$ cat src/rtl/hazard_flush_controller_pkg.sv
// Shared types and constants for the hazard/flush controller and its helpers.
package hazard_flush_controller_pkg;

    typedef enum logic {
        HFC_RUN   = 1'b0,
        HFC_DRAIN = 1'b1
    } hfc_state_e;

    localparam logic [4:0] REG_X0 = 5'd0;

    // A source register hazards against EX only when it is actually read and names EX's destination.
    function automatic logic src_matches(input logic uses, input logic [4:0] rs, input logic [4:0] rd);
        return uses & (rs == rd);
    endfunction

endpackage

$ cat src/rtl/hazard_flush_controller_load_use_detector.sv
// Combinational load-use hazard detection between the load in EX and the instruction in ID.
module load_use_detector
    import hazard_flush_controller_pkg::*;
(
    input  logic [4:0] ID_rs1,
    input  logic [4:0] ID_rs2,
    input  logic       ID_uses_rs1,
    input  logic       ID_uses_rs2,
    input  logic       EX_memory_read,
    input  logic [4:0] EX_rd,
    output logic       load_use
);

    // x0 never carries a value, so a load targeting it cannot create a hazard.
    always_comb begin
        load_use = EX_memory_read & (EX_rd != REG_X0) &
                   (src_matches(ID_uses_rs1, ID_rs1, EX_rd) |
                    src_matches(ID_uses_rs2, ID_rs2, EX_rd));
    end

endmodule

$ cat src/rtl/hazard_flush_controller.sv
// Stall/flush/redirect control for the RV32I front end and the ID/EX register.
// Optional performance counters are enabled with the HAZARD_PERF_COUNTERS_EN macro.
module hazard_flush_controller
    import hazard_flush_controller_pkg::*;
#(
    parameter int XLEN         = 32,
    parameter int DRAIN_CYCLES = 3
) (
    input  logic            clk,
    input  logic            reset,
    input  logic [4:0]      ID_rs1,
    input  logic [4:0]      ID_rs2,
    input  logic            ID_uses_rs1,
    input  logic            ID_uses_rs2,
    input  logic            ID_serialize,
    input  logic            EX_memory_read,
    input  logic [4:0]      EX_rd,
    input  logic            EX_branch,
    input  logic            EX_jump,
    input  logic            EX_branch_taken,
    input  logic            EX_branch_estimation,
    input  logic [XLEN-1:0] EX_pc_plus_4,
    input  logic [XLEN-1:0] EX_branch_target,
`ifdef HAZARD_PERF_COUNTERS_EN
    output logic [31:0]     mispredict_count,
    output logic [31:0]     stall_cycle_count,
`endif
    output logic            pc_stall,
    output logic            IF_ID_stall,
    output logic            IF_ID_flush,
    output logic            ID_EX_flush,
    output logic            pc_redirect,
    output logic [XLEN-1:0] pc_redirect_target,
    output logic            busy
);

    localparam int CNT_W = $clog2(DRAIN_CYCLES + 1);

    hfc_state_e       state_q, state_d;
    logic [CNT_W-1:0] drain_cnt_q, drain_cnt_d;
    logic             load_use;
    logic             mispredict;

    load_use_detector u_load_use_detector (
        .ID_rs1         (ID_rs1),
        .ID_rs2         (ID_rs2),
        .ID_uses_rs1    (ID_uses_rs1),
        .ID_uses_rs2    (ID_uses_rs2),
        .EX_memory_read (EX_memory_read),
        .EX_rd          (EX_rd),
        .load_use       (load_use)
    );

    assign mispredict = EX_jump | (EX_branch & (EX_branch_taken != EX_branch_estimation));

    // State and drain counter register.
    always_ff @(posedge clk) begin
        if (reset) begin
            state_q     <= HFC_RUN;
            drain_cnt_q <= '0;
        end else begin
            state_q     <= state_d;
            drain_cnt_q <= drain_cnt_d;
        end
    end

    // Next-state logic; a mispredict squashes any serializing instruction in ID.
    always_comb begin
        state_d     = state_q;
        drain_cnt_d = drain_cnt_q;
        case (state_q)
            HFC_RUN: begin
                if (!mispredict && !load_use && ID_serialize) begin
                    state_d     = HFC_DRAIN;
                    drain_cnt_d = CNT_W'(DRAIN_CYCLES);
                end else begin
                    state_d     = HFC_RUN;
                    drain_cnt_d = '0;
                end
            end
            HFC_DRAIN: begin
                if (mispredict || (drain_cnt_q == CNT_W'(1))) begin
                    state_d     = HFC_RUN;
                    drain_cnt_d = '0;
                end else begin
                    state_d     = HFC_DRAIN;
                    drain_cnt_d = drain_cnt_q - CNT_W'(1);
                end
            end
            default: begin
                state_d     = HFC_RUN;
                drain_cnt_d = '0;
            end
        endcase
    end

    // Mealy outputs; redirect always wins over stalls so stall and flush never coincide.
    always_comb begin
        pc_stall    = 1'b0;
        IF_ID_stall = 1'b0;
        IF_ID_flush = 1'b0;
        ID_EX_flush = 1'b0;
        pc_redirect = 1'b0;
        busy        = 1'b0;
        if (reset) begin
            pc_redirect = 1'b0;
        end else if (mispredict) begin
            pc_redirect = 1'b1;
            IF_ID_flush = 1'b1;
            ID_EX_flush = 1'b1;
        end else begin
            case (state_q)
                HFC_RUN: begin
                    if (load_use) begin
                        pc_stall    = 1'b1;
                        IF_ID_stall = 1'b1;
                        ID_EX_flush = 1'b1;
                    end else begin
                        ID_EX_flush = 1'b0;
                    end
                end
                HFC_DRAIN: begin
                    pc_stall    = 1'b1;
                    IF_ID_stall = 1'b1;
                    ID_EX_flush = 1'b1;
                    busy        = 1'b1;
                end
                default: begin
                    busy = 1'b0;
                end
            endcase
        end
    end

    // Redirect target selection, zero whenever no redirect is requested.
    always_comb begin
        if (!pc_redirect) begin
            pc_redirect_target = '0;
        end else if (EX_jump || EX_branch_taken) begin
            pc_redirect_target = EX_branch_target;
        end else begin
            pc_redirect_target = EX_pc_plus_4;
        end
    end

`ifdef HAZARD_PERF_COUNTERS_EN
    logic [31:0] mispredict_count_q, mispredict_count_d;
    logic [31:0] stall_cycle_count_q, stall_cycle_count_d;

    // Counters wrap naturally modulo 2^32.
    always_comb begin
        mispredict_count_d  = mispredict_count_q + {31'd0, pc_redirect};
        stall_cycle_count_d = stall_cycle_count_q + {31'd0, pc_stall};
    end

    // Performance counter registers.
    always_ff @(posedge clk) begin
        if (reset) begin
            mispredict_count_q  <= 32'd0;
            stall_cycle_count_q <= 32'd0;
        end else begin
            mispredict_count_q  <= mispredict_count_d;
            stall_cycle_count_q <= stall_cycle_count_d;
        end
    end

    assign mispredict_count  = mispredict_count_q;
    assign stall_cycle_count = stall_cycle_count_q;
`endif

endmodule

$ cat config.mk
export PLATFORM = asap7
export DESIGN_NAME = hazard_flush_controller
export DESIGN_NICKNAME = d
export VERILOG_FILES = /design/src/rtl/hazard_flush_controller_pkg.sv /design/src/rtl/hazard_flush_controller_load_use_detector.sv /design/src/rtl/hazard_flush_controller.sv
export SDC_FILE = /design/constraint.sdc
export NUM_CORES = 1
export LEC_CHECK = 0
export ABC_AREA = 1
export BUFFER_PORTS_ARGS = -buffer_cell BUFx3_ASAP7_75t_R
export CORE_AREA = 1 1 8.7 6.7
export CORNER = TC
export DETAILED_ROUTE_END_ITERATION = 10
export DIE_AREA = 0 0 9.7 7.7
export PLACE_DENSITY = 0.85
export SYNTH_ARGS = -nofsm -noshare
export SYNTH_HDL_FRONTEND = slang
export SYNTH_SLANG_ARGS = --single-unit
$ cat constraint.sdc
# times in ps, capacitances in fF
create_clock -name clk -period 310 [get_ports clk]
set_input_delay 0 -clock clk [delete_from_list [all_inputs] [get_ports clk]]
set_output_delay 0 -clock clk [all_outputs]
set_load 1 [all_outputs]
==> impl_metrics.csv, run 1 <==
group,metric,value,unit
clock_tree,clock-root-buffer,"BUFx2",
timing,fin_crit,209,ps
timing,tightest_slew,87.1,ps
synthesis,netlist_area,16.9,um^2
floorplan,core_area,41.4,um^2
placement,finalWeightedCongestion,0.502,
finish,fin_nets,368,
timing,clock.fmax,4790,MHz
floorplan,die_area,74.7,um^2
timing,relSlewSlack,0.728,
drt,dr_wl_m4,67,um
floorplan,die-width,9.70,um
worst_setup_path,arrival,209,ps
floorplan,row_count,20,
clock_tree,numClockSinks,3,
finish,drive_gt1_frac,0.770,
placement,post-place-ws,102,ps
finish,fillers,252,
floorplan,initial_utilization,0.407,
finish,fin_util,0.678,
placement,io_buffers,126,
synthesis,syn_nets,249,
min_path,holdPathStages,4,
run,max-cap-violations,0,
global_routing,grt_max_degree,36,
clock_tree,clkTransAtPathRegs,10,ps
worst_setup_path,cp_max_fo,35,
synthesis,synth_flop_cell,"DFFHQNx1",
finish,layout_common_cells,"BUFx3 (127), OA21x2 (34), AO21x1 (33)",
timing,setup_tns,0,ps
worst_setup_path,crit_path_start_kind,"input pin",
clock_tree,htreeDepth,1,
worst_setup_path,r2r_slack,160,ps
clock_tree,clkLatencyLatePin,34,ps
global_routing,track_usage,0.0824,
synthesis,ys_seq_elements,3,
synthesis,yosysWarnings,1,
placement,dp.final_hpwl,427,um
worst_setup_path,regToRegStartpoint,"state_q$_SDFF_PP0_",
worst_setup_path,timing.rr.end,"drain_cnt_q[1]$_SDFF_PP0_",
power,powerDensity,4400,nW/um^2
drt,wirelength,507,um
power,power.total,123,uW
drt,dr.pass1.iters,3,
drt,m2_length,205,um
timing,rsz0062_at_grt,"no",
min_path,worstHoldStart,"reset",
floorplan,io_pins,127,
drt,viasPerCell,5.90,
worst_setup_path,end_kind,"output pin",
drt,top_layer,"M5",
floorplan,die_y,7.70,um
run_status,status,"complete, no violations",
finish,n_antenna_cell,0,
finish,area_delta_synth_final,66.5,%
clock_tree,cts_setup_buffers,0,
min_path,hp-class,"in -> reg",
synthesis,yosysUniqueCellTypes,19,
timing,slew_viol_final,0,
synthesis,avgSynthCellArea,0.105,um^2
power,p_leak,29.4,nW
drt,drc,0,
power,ir_drop,0.00148,V
synthesis,yosysSeqAreaShare,0.0519,
min_path,hold_end,"state_q$_SDFF_PP0_",
drt,dr_wl_m3,186,um
worst_setup_path,ff2ff_path_depth,4,
worst_setup_path,critical_path_class,"in -> out",
worst_setup_path,required,310,ps
drt,first_iter_violations,13,
timing,finalSetupViolations,0,
timing,worst_slack,101,ps
drt,wl_per_cell,1.59,um
clock_tree,cts_buffer_depth,2,
synthesis,async_reset_ff_frac,0,
clock_tree,cts_tree,"built",
drt,antenna_left,0,
global_routing,grt_overflow,0,
timing,fin_worst_skew,1.17,ps
finish,final_common_cell,"BUFx3",
timing,hold_viol,0,
synthesis,synthCells,160,
timing,finalCritPeriodShare,0.673,
global_routing,grt_pass1_wl,816,um
global_routing,grt_pass1_vias,1879,
clock_tree,numCtsBuffers,3,
drt,vias,1877,
[state kept, by name (all words and copies together) (netlist names)]
signal,flops
drain_cnt_q,2
state_q,1
[power by group]
group          switching [mW]  internal (mW)
Sequential           0.000515         0.0124
Combinational          0.0311         0.0607
Clock                 0.00579         0.0128
Total                  0.0374         0.0859
[worst max-delay path by stage]
stage,from,endpoint,cells after the start,slack [ps]
floorplan,state_q$_SDFF_PP0_,drain_cnt_q[1]$_SDFF_PP0_,4,159
global placement,EX_branch_taken,ID_EX_flush,7,104
detailed placement,EX_branch_taken,ID_EX_flush,7,102
CTS,EX_branch_taken,ID_EX_flush,7,102
global route,EX_branch_taken,pc_redirect_target[12],6,93
finish,EX_branch_taken,pc_redirect_target[21],6,101
[per-stage QoR]
stage / area [um^2] / hold WS [ps] / cells
global placement: 27.6 / 16.4 / 312
detailed placement: 27.6 / 16.8 / 312
global route: 28.1 / 13.6 / 318
floorplan: 16.9 / -5.29 / 160
finish: 28.1 / 13.6 / 318
CTS: 28.1 / 14.0 / 318
[cell families (layout without fill, tap and decap cells)]
| kind of cell | Yosys count | after routing | synth area share |
|---|---|---|---|
| simple gates | 51 | 51 | 0.316 |
| compound gates | 75 | 75 | 0.433 |
| xor+xnor | 10 | 10 | 0.0952 |
| flops | 3 | 3 | 0.0519 |
| buf+inv | 21 | 139 | 0.105 |
[repair_timing]
item                      in CTS  in global routing
hold buffers                   2                  0
resized for setup              0                  0
hold endpoints to repair       3                  0
[cell type report]
cell class | count | area (um^2) | share of cell area
timing repair buffer | 129 | 11.3 | 0.401
sequential | 3 | 0.875 | 0.0312
inverter | 6 | 0.262 | 0.00935
multi-input combinational | 136 | 14.2 | 0.506
clock buffer | 4 | 0.292 | 0.0104
tap | 40 | 1.17 | 0.0416
[critical path, cell delays in order]
cell	delay [ps]
BUFx3	41
AND2x4	37
OAI21x1	21
AND2x4	50
AND2x2	33
BUFx3	17
[routing by layer]
layer,track usage,up-vias
M7,0,-
M5,0.0409,0
M6,0,0
M2,0.188,894
M4,0.0417,53
M1,-,774
M3,0.136,156
[cells in the mapped netlist, drive strengths merged (2+ instances only)]
cell type	n	area (um^2)
AND2	35	3.70
DFFHQN	3	0.875
INV	6	0.262
NOR3	2	0.321
BUF	15	1.50
XNOR2	10	1.60
AO21	33	2.89
NOR2	3	0.262
OA21	34	3.47
AOI21	3	0.350
OAI21	4	0.467
NAND2	8	0.700
No activity file was read; power rests on OpenSTA's default activity.
==> inputs of run 2 (changes only) <==
Settings changed: CORE_AREA 1 1 8.7 6.7 to 1 1 9.4 7.2, DIE_AREA 0 0 9.7 7.7 to 0 0 10.4 8.2, PLACE_DENSITY 0.85 to 0.76.
Clock period 310 ps to 190 ps, I/O delays scaled along.
==> run 2 against run 1 <==
Against the previous run:
- die area is 14% higher
- clock power is 63% higher
- final cell count is 2.2% higher
- routed wire length is 3.4% higher
- sequential share of layout area hardly changed
- non-clock buffer count is 3 higher
- critical endpoint is now pc_redirect_target[13]
==> impl_metrics.csv, run 2 (same netlist as run 1, synthesis figures left out) <==
group,metric,value,unit
run_status,status,"complete, no violations",
drt,antenna_left,0,
finish,reg_top3,"drain_cnt_q x2, state_q x1",
timing,relSlewSlack,0.724,
placement,io_buffers,126,
worst_setup_path,cp_max_fo,35,
finish,layout_common_cells,"BUFx3 (129), OA21x2 (34), AO21x1 (33)",
floorplan,io_pins,127,
power,netSwitchingFraction,0.303,
finish,largest_reg_flops,2,
power,p_int,142,uW
finish,drive_gt1_frac,0.772,
floorplan,initial_utilization,0.339,
clock_tree,numCtsBuffers,3,
clock_tree,clkTransAtPathRegs,10,ps
global_routing,grt_pass1_wl,845,um
drt,wirelength,524,um
finish,stdcell_area,28.5,um^2
placement,dp.final_hpwl,441,um
finish,final_common_cell,"BUFx3",
power,clkPwrFrac,0.149,
min_path,hp-class,"in -> reg",
floorplan,die_area,85.3,um^2
worst_setup_path,critical_path_class,"in -> out",
floorplan,die-width,10.4,um
worst_setup_path,arrival,176,ps
placement,dpl_cell_area,28.1,um^2
drt,first_iter_violations,46,
clock_tree,cts_setup_buffers,0,
clock_tree,cts_buffer_depth,2,
worst_setup_path,crit_path_start_kind,"input pin",
clock_tree,clkLatencyLatePin,34,ps
worst_setup_path,required,190,ps
drt,viasPerCell,5.69,
finish,n_antenna_cell,0,
finish,area_delta_synth_final,69.1,%
power,combPwrFrac,0.748,
drt,vias,1849,
drt,wl_per_cell,1.61,um
global_routing,track_usage,0.0745,
floorplan,row_count,22,
placement,dp.cells,319,
global_routing,grt_pass1_vias,1882,
clock_tree,htreeDepth,1,
power,seqPwrFrac,0.103,
power,ir_drop,0.00213,V
clock_tree,clock-root-buffer,"BUFx2",
drt,dr.pass1.iters,3,
timing,hold_viol,0,
finish,regMostFlops,"drain_cnt_q",
worst_setup_path,end_kind,"output pin",
timing,fin_crit,176,ps
floorplan,core_area,49.7,um^2
timing,finalCritPeriodShare,0.926,
finish,stdcell_count,325,
timing,clock.fmax,5690,MHz
finish,fin_nets,371,
run,max-cap-violations,0,
power,switching_power,61.7,uW
timing,fin_worst_skew,1.29,ps
timing,rsz0062_at_grt,"no",
timing,slew_viol_final,0,
floorplan,die_y,8.20,um
timing,setup_tns,0,ps
power,p_leak,29.8,nW
global_routing,grt_max_degree,36,
clock_tree,cts_tree,"built",
clock_tree,numClockSinks,3,
timing,tightest_slew,88.3,ps
timing,finalSetupViolations,0,
power,powerDensity,7140,nW/um^2
global_routing,grt_overflow,0,
placement,finalWeightedCongestion,0.504,
drt,drc,0,
==> run 2: worst paths after layout <==
path | start | endpoint | slack [ps] | depth (start not counted)
setup / recovery | EX_branch_taken | pc_redirect_target[13] | 14 | 6
hold / removal | reset | drain_cnt_q[1]$_SDFF_PP0_ | 14 | 4
setup reg to reg | state_q$_SDFF_PP0_ | drain_cnt_q[1]$_SDFF_PP0_ | 40 | 4
hold reg to reg | drain_cnt_q[1]$_SDFF_PP0_ | drain_cnt_q[1]$_SDFF_PP0_ | 64 | 2
==> run 2: layer usage <==
layer,routed length (um),part of all wire,vias to the layer above,GRT usage
M2,212,0.40,876,0.173
M5,48,0.092,0,0.0376
M6,0,0,0,0
M1,-,-,780,-
M7,0,0,-,0
M4,75,0.14,51,0.0379
M3,187,0.36,142,0.121
==> run 2: stage by stage <==
stage          hold WS (ps)  utilization  total power, mW  worst slack, ps
2_1_floorplan         -5.29            -            0.110             39.1
3_3_place_gp           16.3        0.565            0.173             18.9
3_5_place_dp           16.8        0.565            0.174             17.9
4_1_cts                12.9        0.573            0.206             18.0
5_1_grt                14.7        0.573            0.212             7.98
6_report               13.9        0.573            0.204             14.1
==> run 2: area by class of cell <==
class / instances / area, um^2
clock buffer: 4 / 0.292
fill: 300 / 21.2
inverter: 6 / 0.262
multi-input combinational: 136 / 14.2
sequential: 3 / 0.875
tap: 44 / 1.28
timing repair buffer: 132 / 11.6
==> run 2: what timing repair did <==
action | CTS | global route
endpoints found under the hold margin | 3 | 0
hold buffers | 2 | 0
resized for setup | 0 | 0
==> run 2: critical path: stages <==
cell     delay, ps
BUFx3           18
AND2x4          21
OAI21x1         21
AND2x4          45
AND2x2          35
BUFx3           17
==> run 2: power groups by stage <==
stage	clock network [mW]	registers, mW	logic, mW
floorplan	0	0.0214	0.0889
global placement	0	0.0214	0.152
detailed placement	0	0.0214	0.153
CTS	0.0309	0.0210	0.154
global route	0.0321	0.0211	0.159
finish	0.0303	0.0210	0.152
